## config.mk

```make
export PLATFORM = ihp-sg13g2
export DESIGN_NAME = sdram_cmd_queue
export DESIGN_NICKNAME = d
export VERILOG_FILES = /design/src/rtl/sdram_cmdq_pkg.sv /design/src/rtl/sync_fifo.sv /design/src/rtl/sdram_cmd_queue.sv
export SDC_FILE = /design/constraint.sdc
export NUM_CORES = 1
export LEC_CHECK = 0
export BUFFER_PORTS_ARGS = -buffer_cell sg13g2_buf_2
export CAP_MARGIN = 25
export CORE_ASPECT_RATIO = 1.2
export CORE_UTILIZATION = 30
export CTS_BUF_LIST = sg13g2_buf_8 sg13g2_buf_16
export DETAILED_ROUTE_END_ITERATION = 8
export GPL_ROUTABILITY_DRIVEN = 0
export SLEW_MARGIN = 15
export SYNTH_ARGS = -nofsm -noshare
export SYNTH_HDL_FRONTEND = slang
export SYNTH_SLANG_ARGS = --single-unit
export TNS_END_PERCENT = 20
```

## constraint.sdc

```tcl
create_clock -name clk -period 1.4 [get_ports clk]
set_input_delay 0.07 -clock clk [delete_from_list [all_inputs] [get_ports clk]]
set_output_delay 0.07 -clock clk [all_outputs]
set_load 0.01 [all_outputs]
```

## src/rtl/sdram_cmdq_pkg.sv

```systemverilog
// Shared types for the SDRAM command queue: FSM states, queued command layout
// and the wait-state timeout used when SDRAM_CMDQ_TIMEOUT_EN is defined.
package sdram_cmdq_pkg;

    // Queued entries are stored at these widths; narrower ports are zero-extended.
    localparam int CMDQ_ADDR_W_MAX = 32;
    localparam int CMDQ_DATA_W_MAX = 32;

    localparam int TIMEOUT_CYCLES = 255;
    localparam int TIMEOUT_W      = 8;

    typedef enum logic [2:0] {
        ST_IDLE,
        ST_ISSUE,
        ST_WAIT_ACK,
        ST_WAIT_DATA,
        ST_WAIT_FREE
    } cmdq_state_e;

    typedef struct packed {
        logic                       write;
        logic [CMDQ_ADDR_W_MAX-1:0] addr;
        logic [CMDQ_DATA_W_MAX-1:0] wdata;
    } cmd_entry_t;

endpackage

```

## src/rtl/sync_fifo.sv

```systemverilog
// Single-clock FIFO with full/empty/level; pop frees space for a same-cycle
// push when full, and a push into an empty FIFO shows up one cycle later.
module sync_fifo #(
    parameter int WIDTH = 8,
    parameter int DEPTH = 4
) (
    input  logic                     clk,
    input  logic                     rst_n,
    input  logic                     push_i,
    input  logic [WIDTH-1:0]         wdata_i,
    input  logic                     pop_i,
    output logic [WIDTH-1:0]         rdata_o,
    output logic                     full_o,
    output logic                     empty_o,
    output logic [$clog2(DEPTH):0]   level_o
);

    localparam int PTR_W = $clog2(DEPTH);
    localparam int LVL_W = PTR_W + 1;

    logic [WIDTH-1:0] mem_q [DEPTH];
    logic [PTR_W-1:0] wr_ptr_q, rd_ptr_q;
    logic [LVL_W-1:0] level_q;
    logic             do_push, do_pop;

    assign empty_o = (level_q == '0);
    assign full_o  = (level_q == LVL_W'(DEPTH));
    assign do_pop  = pop_i && !empty_o;
    assign do_push = push_i && (!full_o || do_pop);
    assign rdata_o = mem_q[rd_ptr_q];
    assign level_o = level_q;

    // NOTE: state registers use non-blocking assignments so every flop samples pre-edge values.
    always_ff @(posedge clk or negedge rst_n) begin
        if (!rst_n) begin
            wr_ptr_q <= '0;
            rd_ptr_q <= '0;
            level_q  <= '0;
        end else begin
            if (do_push) wr_ptr_q <= wr_ptr_q + 1'b1;
            if (do_pop)  rd_ptr_q <= rd_ptr_q + 1'b1;
            case ({do_push, do_pop})
                2'b10:   level_q <= level_q + 1'b1;
                2'b01:   level_q <= level_q - 1'b1;
                default: level_q <= level_q;
            endcase
        end
    end

    // NOTE: storage is deliberately not reset; the pointers and level define what is valid.
    always_ff @(posedge clk) begin
        if (do_push) mem_q[wr_ptr_q] <= wdata_i;
    end

endmodule

```

## src/rtl/sdram_cmd_queue.sv

```systemverilog
// Host command queue in front of a single-command SDRAM controller, with an
// in-order read-return FIFO. Optional wait timeout: SDRAM_CMDQ_TIMEOUT_EN.
module sdram_cmd_queue
    import sdram_cmdq_pkg::*;
#(
    parameter int ADDR_WIDTH = 25,
    parameter int DATA_WIDTH = 8,
    parameter int CMD_DEPTH  = 4,
    parameter int RD_DEPTH   = 4
) (
    input  logic                        clk,
    input  logic                        rst_n,
    input  logic                        cmd_valid,
    output logic                        cmd_ready,
    input  logic                        cmd_write,
    input  logic [ADDR_WIDTH-1:0]       cmd_addr,
    input  logic [DATA_WIDTH-1:0]       cmd_wdata,
    output logic                        rd_valid,
    input  logic                        rd_ready,
    output logic [DATA_WIDTH-1:0]       rd_data,
    output logic [ADDR_WIDTH-1:0]       sd_addr,
    output logic                        sd_wr_enable,
    output logic [DATA_WIDTH-1:0]       sd_wr_data,
    output logic                        sd_rd_enable,
    input  logic [DATA_WIDTH-1:0]       sd_rd_data,
    input  logic                        sd_rd_ready,
    input  logic                        sd_busy,
    input  logic                        sd_ack,
    output logic [$clog2(CMD_DEPTH):0]  cmd_level,
    output logic                        idle
`ifdef SDRAM_CMDQ_TIMEOUT_EN
    ,
    output logic                        err
`endif
);

    localparam int ENTRY_W = $bits(cmd_entry_t);
    localparam int RD_LW   = $clog2(RD_DEPTH) + 1;

    cmdq_state_e            state_q, state_d;
    logic                   is_write_q;
    logic [ADDR_WIDTH-1:0]  sd_addr_q;
    logic [DATA_WIDTH-1:0]  sd_wr_data_q;

    cmd_entry_t             push_entry, head_entry;
    logic [ENTRY_W-1:0]     cmd_head_bits;
    logic                   cmd_full, cmd_empty, cmd_pop;
    logic                   rd_full, rd_empty, rd_push;
    logic [RD_LW-1:0]       rd_level;
    logic                   rd_outstanding, rd_room;
    logic                   unused_head_bits;

    always_comb begin
        push_entry       = '0;
        push_entry.write = cmd_write;
        push_entry.addr  = CMDQ_ADDR_W_MAX'(cmd_addr);
        push_entry.wdata = CMDQ_DATA_W_MAX'(cmd_wdata);
    end

    assign head_entry       = cmd_entry_t'(cmd_head_bits);
    assign unused_head_bits = ^{head_entry.addr, head_entry.wdata, rd_full};

    sync_fifo #(.WIDTH(ENTRY_W), .DEPTH(CMD_DEPTH)) u_cmd_fifo (
        .clk     (clk),
        .rst_n   (rst_n),
        .push_i  (cmd_valid && cmd_ready),
        .wdata_i (push_entry),
        .pop_i   (cmd_pop),
        .rdata_o (cmd_head_bits),
        .full_o  (cmd_full),
        .empty_o (cmd_empty),
        .level_o (cmd_level)
    );

    sync_fifo #(.WIDTH(DATA_WIDTH), .DEPTH(RD_DEPTH)) u_rd_fifo (
        .clk     (clk),
        .rst_n   (rst_n),
        .push_i  (rd_push),
        .wdata_i (sd_rd_data),
        .pop_i   (rd_valid && rd_ready),
        .rdata_o (rd_data),
        .full_o  (rd_full),
        .empty_o (rd_empty),
        .level_o (rd_level)
    );

    // A read is only issued if its data is guaranteed a slot in the read FIFO.
    assign rd_outstanding = !is_write_q &&
                            (state_q == ST_ISSUE || state_q == ST_WAIT_ACK || state_q == ST_WAIT_DATA);
    assign rd_room        = (int'(rd_level) + int'(rd_outstanding)) < RD_DEPTH;

`ifdef SDRAM_CMDQ_TIMEOUT_EN
    logic [TIMEOUT_W-1:0] tmo_cnt_q, tmo_cnt_d;
    logic                 err_q, err_d;
    assign err = err_q;
`endif

    // NOTE: every signal written here gets a default first, so no path can infer a latch.
    always_comb begin
        state_d = state_q;
        cmd_pop = 1'b0;
        rd_push = 1'b0;
        case (state_q)
            ST_IDLE: begin
                if (!cmd_empty && !sd_busy && (head_entry.write || rd_room)) begin
                    cmd_pop = 1'b1;
                    state_d = ST_ISSUE;
                end
            end
            ST_ISSUE: state_d = ST_WAIT_ACK;
            ST_WAIT_ACK: begin
                if (sd_ack) begin
                    if (is_write_q) begin
                        state_d = ST_WAIT_FREE;
                    end else if (sd_rd_ready) begin
                        rd_push = 1'b1;
                        state_d = ST_WAIT_FREE;
                    end else begin
                        state_d = ST_WAIT_DATA;
                    end
                end
            end
            ST_WAIT_DATA: begin
                if (sd_rd_ready) begin
                    rd_push = 1'b1;
                    state_d = ST_WAIT_FREE;
                end
            end
            ST_WAIT_FREE: if (!sd_busy) state_d = ST_IDLE;
            default:      state_d = ST_IDLE;
        endcase

`ifdef SDRAM_CMDQ_TIMEOUT_EN
        tmo_cnt_d = '0;
        err_d     = err_q;
        if (state_q == ST_WAIT_ACK || state_q == ST_WAIT_DATA) begin
            tmo_cnt_d = tmo_cnt_q + 1'b1;
            // Only abandon the command if this cycle made no progress.
            if (state_d == state_q && tmo_cnt_q == TIMEOUT_W'(TIMEOUT_CYCLES - 1)) begin
                state_d = ST_IDLE;
                err_d   = 1'b1;
            end
        end
`endif
    end

    always_ff @(posedge clk or negedge rst_n) begin
        if (!rst_n) begin
            state_q      <= ST_IDLE;
            is_write_q   <= 1'b0;
            sd_addr_q    <= '0;
            sd_wr_data_q <= '0;
`ifdef SDRAM_CMDQ_TIMEOUT_EN
            tmo_cnt_q    <= '0;
            err_q        <= 1'b0;
`endif
        end else begin
            state_q <= state_d;
            if (cmd_pop) begin
                is_write_q   <= head_entry.write;
                sd_addr_q    <= head_entry.addr[ADDR_WIDTH-1:0];
                sd_wr_data_q <= head_entry.wdata[DATA_WIDTH-1:0];
            end
`ifdef SDRAM_CMDQ_TIMEOUT_EN
            tmo_cnt_q <= tmo_cnt_d;
            err_q     <= err_d;
`endif
        end
    end

    assign cmd_ready    = !cmd_full;
    assign rd_valid     = !rd_empty;
    assign sd_addr      = sd_addr_q;
    assign sd_wr_data   = sd_wr_data_q;
    assign sd_wr_enable = is_write_q && (state_q == ST_ISSUE || state_q == ST_WAIT_ACK);
    assign sd_rd_enable = !is_write_q && (state_q == ST_ISSUE || state_q == ST_WAIT_ACK);
    assign idle         = (state_q == ST_IDLE) && cmd_empty && rd_empty;

endmodule

```

# Word level (Yosys, flattened, before mapping)
# Memories as Yosys holds them, arrays and structs flattened.
# Cells that the tools add are included.
# classes
bitwise	0
n_reduce_logical	30
n_shift	0
n_addsub	9
eq_ne	14
order_cmp	1
multipliers	0
n_mux	19
n_div	0
# op_table
operator	count
two-way mux 3 bit	6
case mux 3 bit (5 select lines)	1
logical AND 1 bit	13
case mux 3 bit (2 select lines)	2
== test 3 bit (second input constant)	3
logical NOT 3 bit	3
two-way mux 1 bit	9
adder 2 x 1 -> 2 bit (second input constant)	4
inequality test 2 bit (second input constant)	4
adder 3 x 1 -> 3 bit (second input constant)	2
== test 3 x 2 -> 1 bit (second input constant)	2
logical NOT 1 bit	6
subtractor 3 x 1 -> 3 bit (second input constant)	2
logical OR 1 bit	5
adder 3 x 1 -> 4 bit	1
== test 2 x 1 -> 1 bit (second input constant)	2
== test 2 bit (second input constant)	2
< comparator 4 x 3 -> 1 bit (second input constant)	1
AND reduction 4 bit	1
nonzero test 2 bit	2
== test 3 x 1 -> 1 bit (second input constant)	1
case mux 1 bit (2 select lines)	1
# totals
in_bits	49
latch_bits	0
mem_bits_ro	0
ramBits	168
out_inout_bits	49
memories	2
wordCells	85
regBits	51
# mem_list
name	words	width	rd	rd_clocked_by_memory_dff	write_ports	line	text
u_cmd_fifo.mem_q	4	34	1	0	1	sync_fifo.sv:21	logic [WIDTH-1:0] mem_q [DEPTH];
u_rd_fifo.mem_q	4	8	1	0	1	sync_fifo.sv:21	

# Logic depth before layout (Yosys ltp)
# depth
ltp_word	15
ltp_mapped	9
depth_no_buf	5

# By module
# Synthesis repeated with hierarchy kept, for this count alone.
# unflattened
cells_unflattened	926
area_unflattened_um2	28351.7
# modules_own_cells
mod	instances	cells_each	area_per_inst_um2	seq_area_each_um2
sync_fifo at u_cmd_fifo	1	685	22113.9	13080.0
sync_fifo at u_rd_fifo	1	127	3314.9	1910.6
sdram_cmd_queue	1	114	2923.0	1812.6

# Least setup slack after synthesis
# OpenSTA, ideal clock, no wires.
# synth_timing
path_type	reg-to-reg
start	register u_cmd_fifo.rd_ptr_q[0]
end	register u_cmd_fifo.level_q[1] (netlist: u_cmd_fifo.level_o[1])
required_ns	1.262
stages_incl_launch_ff	10
synth_period_minus_slack_ns	1.253
n_path_buf	5
setup_ns	0.138
setup_slack_ns	0.147
arrival_time_ns	1.115
cell_sequence	dfrbpq_1 buf_8 mux4_1 or2_1 buf_2 and2_1 buf_2 buf_8 buf_8 a221oi_1
# synth_between
elab_chain_cells	10
elab_cells_between_ends	12
classes_between	2 x eq/ne; 3 x mux; 6 x reduce/logical; 1 x memory
# synth_rtl
item	line	text
from (decl)	sync_fifo.sv:22	logic [PTR_W-1:0] wr_ptr_q, rd_ptr_q;
from (signal assigned)	sync_fifo.sv:41	if (do_pop) rd_ptr_q <= rd_ptr_q + 1'b1;
memory read (4 x 34 bit) (*)	n/a	
logical OR 1 bit (*)	sdram_cmd_queue.sv:105	if (!cmd_empty && !sd_busy && (head_entry.write || rd_room)) begin
logical AND 1 bit (*)	sdram_cmd_queue.sv:105	
two-way mux 1 bit (*)	sdram_cmd_queue.sv:105	
two-way mux 1 bit (*)	sdram_cmd_queue.sv:103	case (state_q)
logical AND 1 bit (*)	sync_fifo.sv:28	assign do_pop = pop_i && !empty_o;
logical OR 1 bit	sync_fifo.sv:29	assign do_push = push_i && (!full_o || do_pop);
logical AND 1 bit	sync_fifo.sv:29	
== test 2 x 1 -> 1 bit or == test 2 bit (tied branches)	sync_fifo.sv:42	case ({do_push, do_pop})
case mux 3 bit (2 select lines) or nonzero test 2 bit (tied branches)	n/a	
to (signal assigned)	sync_fifo.sv:43	2'b10: level_q <= level_q + 1'b1;
to (signal assigned)	sync_fifo.sv:44	2'b01: level_q <= level_q - 1'b1;
to (signal assigned)	sync_fifo.sv:45	default: level_q <= level_q;
to (decl)	sync_fifo.sv:23	logic [LVL_W-1:0] level_q;
# Every way passes the cells marked *; elsewhere a longest branch is shown, timed or not.
# A chain may end at the register's enable or synchronous reset.

# Worst setup path in the final report
# layout_timing
start	register state_q[1]
end	register sd_addr_q[3] (netlist: sd_addr[3])
# layout_between
elab_chain_cells	10
elab_cells_between_ends	13
classes_between	1 x add/sub; 1 x order compare; 3 x eq/ne; 2 x mux; 6 x reduce/logical
# layout_rtl
item	line	text
from (decl)	sdram_cmd_queue.sv:40	cmdq_state_e state_q, state_d;
from (signal assigned)	sdram_cmd_queue.sv:158	state_q <= state_d;
== test 3 x 1 -> 1 bit or == test 3 x 2 -> 1 bit (tied branches)	sdram_cmd_queue.sv:89	(state_q == ST_ISSUE || state_q == ST_WAIT_ACK || state_q == ST_WAIT_DATA);
logical OR 1 bit (2 in a row)	sdram_cmd_queue.sv:89	
logical AND 1 bit	sdram_cmd_queue.sv:88	assign rd_outstanding = !is_write_q &&
adder 3 x 1 -> 4 bit	sdram_cmd_queue.sv:90	assign rd_room = (int'(rd_level) + int'(rd_outstanding)) < RD_DEPTH;
< comparator 4 x 3 -> 1 bit	sdram_cmd_queue.sv:90	
logical OR 1 bit	sdram_cmd_queue.sv:105	
logical AND 1 bit	sdram_cmd_queue.sv:105	
two-way mux 1 bit	sdram_cmd_queue.sv:105	
two-way mux 1 bit (*)	sdram_cmd_queue.sv:103	
to (signal assigned)	sdram_cmd_queue.sv:161	sd_addr_q <= head_entry.addr[ADDR_WIDTH-1:0];
to (decl)	sdram_cmd_queue.sv:42	logic [ADDR_WIDTH-1:0] sd_addr_q;
# Marked as above.

==> metrics.md <==
| Metric | Value |
|---|---|
| Wire length on Metal2 | `16100 µm` |
| Worst rel slew slack | `87.3%` |
| Total power | `25500 µW` |
| Simple-Gate Fraction of Synth Area | `2.94%` |
| Layout area overhead | `25.2%` |
| Max FO, Critical Path | `8` |
| Crit start category | `flip-flop` |
| First-pass GRT wire length | `around 45000 µm` |
| Synth area leader | `dfrbpq_1` |
| Vert. Die Dim | `300 µm` |
| Clk sinks | `219` |
| PortBufs | `97` |
| Syn Std Cell Area | `17500 µm²` |
| Clock Tree Root | `buf_8` |
| Area of the multi-input gates | `6230 µm²` |
| Ports | `98` |
| Initial cell density of the core | `about 31%` |
| Sequential-to-total area share from yosys stat | `61.2%` |
| DRC viols | `0` |
| Mean post-synth cell area | `29.0 µm²` |
| Gr ovfl total | `0` |
| Status | `finished, final reports clean` |
| WP data required | `1.58 ns` |
| Fin nets | `1021` |
| Vias in the first global route | `6168` |
| FMAX | `768 MHz` |
| CTS tree | `done` |
| Post-synth top flop | `dfrbpq_1` |
| Clk_skew | `approximately 0.0072 ns` |
| Top-area cell type share of the netlist area | `61.2%` |
| Post-Route WL | `29600 µm` |
| Worst path arrival time | `1.48 ns` |
| Fraction of layout cells with a size suffix above 1 | `between 10% and 20%` |
| CP max stage delay | `0.22 ns` |
| Syn Inst Count | `604` |
| # Post-CTS Setup Buffers | `0` |
| Power Dens Cells | `1160 nW/µm²` |
| Setup violations, final | `0` |
| Multiplexer share of the synthesized area | `30.2%` |
| Hold Fails Final Rpt | `0` |
| TritonCTS buffer count | `33` |
| Max Slew Vio Count | `0` |
| Hold crit path type | `in2reg` |
| Peak VDD IR | `around 20 mV` |
| Largest family of logic cells by synthesized area | `multiplexers` |
| Non-Filler Instances | `around 970` |
| Drt wl/cell | `30.5 µm` |
| Flops & latches, synth | `219` |
| Latest clock arrival within the worst-skew pair | `roughly 0.30 ns` |
| Tapcells | `0` |
| Most frequent cell after synthesis | `dfrbpq_1` |
| Gr usage total | `a little over 5%` |
| MaxCap Viol Count | `0` |
| Core area | `57500 µm²` |
| Via/cell ratio | `5.61` |
| FF-to-FF End | `sd_addr[3]` |
| Dpl cells | `892` |
| Reg area | `around 11000 µm²` |
| Crit-path slowest cell | `dfrbpq_1` |
| Worst hold margin | `0.0494 ns` |
| Largest net degree at the start of global routing | `9` |
| Routed wl Metal3 | `13400 µm` |
| Post-synthesis xor/xnor area fraction | `0.994%` |
| Die Footprint | `76600 µm²` |
| Lkg Pwr | `roughly 2.4 µW` |
| Fin crit period | `1.30 ns` |
| Reg2reg path depth | `6` |
| Top Metal Used | `Metal4` |
| Metal4 WL | `roughly 65 µm` |
| Vias post-DR | `5448` |
| TritonRoute pass-1 iters | `4` |
| Critical Path, Cell by Cell | `or2_1 -> nor4_2 -> and2_2 -> buf_8 -> buf_2 -> mux2_1` |
| Critical R2R Launch | `state_q[1]` |
| CP Class | `reg2reg` |
| Dpl hpwl | `22600 µm` |
| Unique masters post-synth | `32` |
| Worst Setup End Kind | `flip-flop` |
| DRT iter0 DRCs | `194` |
| Bufs on Longest Clock Path | `3` |
| N_diodes | `0` |
| Crit path from | `state_q[1]` |
| Clock-pin slew on the worst setup and hold paths | `0.03 ns` |
| Hold Crit Start | `sd_rd_ready` |
| Max-fanout violation count | `0` |
| Fillcell total | `roughly 3400` |
| H-tree depth | `2` |
| Area contributors post-synth | `dfrbpq_1 (61%), mux2_1 (21%), mux4_1 (9.1%)` |
| Worst setup path end | `sd_addr[3]` |
| Final period utilization | `93.0%` |
| Synth warn | `1` |
| Antenna violations before repair | `0` |
| Synth top cells by count | `dfrbpq_1 (219), mux2_1 (204), mux4_1 (42)` |
| Routed Antenna Nets | `0` |
| Compound-cell area share of the yosys netlist | `~1.3%` |
| Flop2flop setup slack | `0.1 ns` |
| Die Width | `256 µm` |
| Worst-Margin Slew | `approximately 0.32 ns` |
| Row cnt | `69` |
metrics by stage:
stage / worst slack (ns) / TNS (ns) / utilization [%] / instance area, µm²
floorplan: 0.147 / 0 / - / 18700
global placement: 0.0303 / 0 / 34.4 / 19800
detailed placement: 0.0371 / 0 / 34.4 / 19800
CTS: 0.0248 / 0 / 38.1 / 21900
global route: -0.0132 / -0.0785 / 38.2 / 21900
finish: 0.0985 / 0 / 38.2 / 21900
worst max-delay path: cells and delay by family (launching register included):
family | cells | cell delay, ns
buf+inv | 2 | 0.25
mux | 1 | 0.18
simple gates | 3 | 0.52
flops | 1 | 0.22
layout make-up:
type / instances / area share (%)
flip-flops and latches: 219 / 48.9
multi-input cells: 333 / 28.4
repair buffers: 210 / 10.4
clock buffers: 34 / 6.53
tie cells: 168 / 5.56
inverters: 7 / 0.174
cells by family after synthesis:
group                  after synthesis
other                                1
multiplexers                       246
XOR/XNOR                            12
flip-flops                         219
AO/OA/AOI/OAI                       21
AND/OR/NAND/NOR                     54
buffers and inverters               51
repair_timing:
item,CTS,global route
gates resized for setup,0,2
setup endpoints to repair,0,21
hold endpoints to repair,170,2
hold buffers,44,1
state kept, by name (all words and copies together), names as in the netlist:
| register | flops |
|---|---|
| u_cmd_fifo.mem_q | 136 |
| u_rd_fifo.mem_q | 32 |
| sd_addr | 25 |
| sd_wr_data | 8 |
| state_q | 3 |
| u_cmd_fifo.level_o | 3 |
| u_rd_fifo.level_o | 3 |
| u_cmd_fifo.rd_ptr_q | 2 |
| u_cmd_fifo.wr_ptr_q | 2 |
| u_rd_fifo.rd_ptr_q | 2 |
| u_rd_fifo.wr_ptr_q | 2 |
| is_write_q | 1 |
cells in the final DEF, fill, tap and decap left out, types with 3 or more instances in the layout:
| master | n |
|---|---|
| dfrbpq_1 | 219 |
| mux2_1 | 204 |
| tiehi | 168 |
| buf_2 | 122 |
| dlygate4sd3_1 | 45 |
| mux4_1 | 42 |
| buf_1 | 32 |
| buf_16 | 29 |
| nand2_1 | 11 |
| buf_8 | 11 |
| xnor2_1 | 9 |
| inv_1 | 7 |
| nor2_1 | 7 |
| o21ai_1 | 7 |
| a21oi_1 | 6 |
| nor3_1 | 5 |
| nand3b_1 | 5 |
| a221oi_1 | 5 |
| buf_4 | 5 |
| or2_1 | 4 |
| nand2b_1 | 4 |
| nand3_1 | 3 |
| xor2_1 | 3 |
| and2_1 | 3 |
where the power goes:
group / internal, µW / switching, µW / total, µW
clock network: 3250 / 1740 / 5000
logic: 4330 / 2380 / 6710
registers: 12700 / 1100 / 13800
total: 20300 / 5220 / 25500
worst min-delay path by stage:
stage	to	slack, ns	depth (start not counted)
6_report	state_q[0]	0.05	4
5_1_grt	state_q[0]	0.03	4
4_1_cts	sd_addr[2]	0.002	1
3_5_place_dp	u_rd_fifo.rd_ptr_q[1]	0.28	1
3_3_place_gp	u_rd_fifo.rd_ptr_q[1]	0.27	1
2_1_floorplan	is_write_q	0.17	0
routing by layer:
metal	vias to the layer above	track usage (%)
Metal1	3004	-
Metal2	2430	12.2
Metal3	14	8.48
Metal4	0	0
Metal5	-	0
No activity file was read; power rests on OpenSTA's default activity.
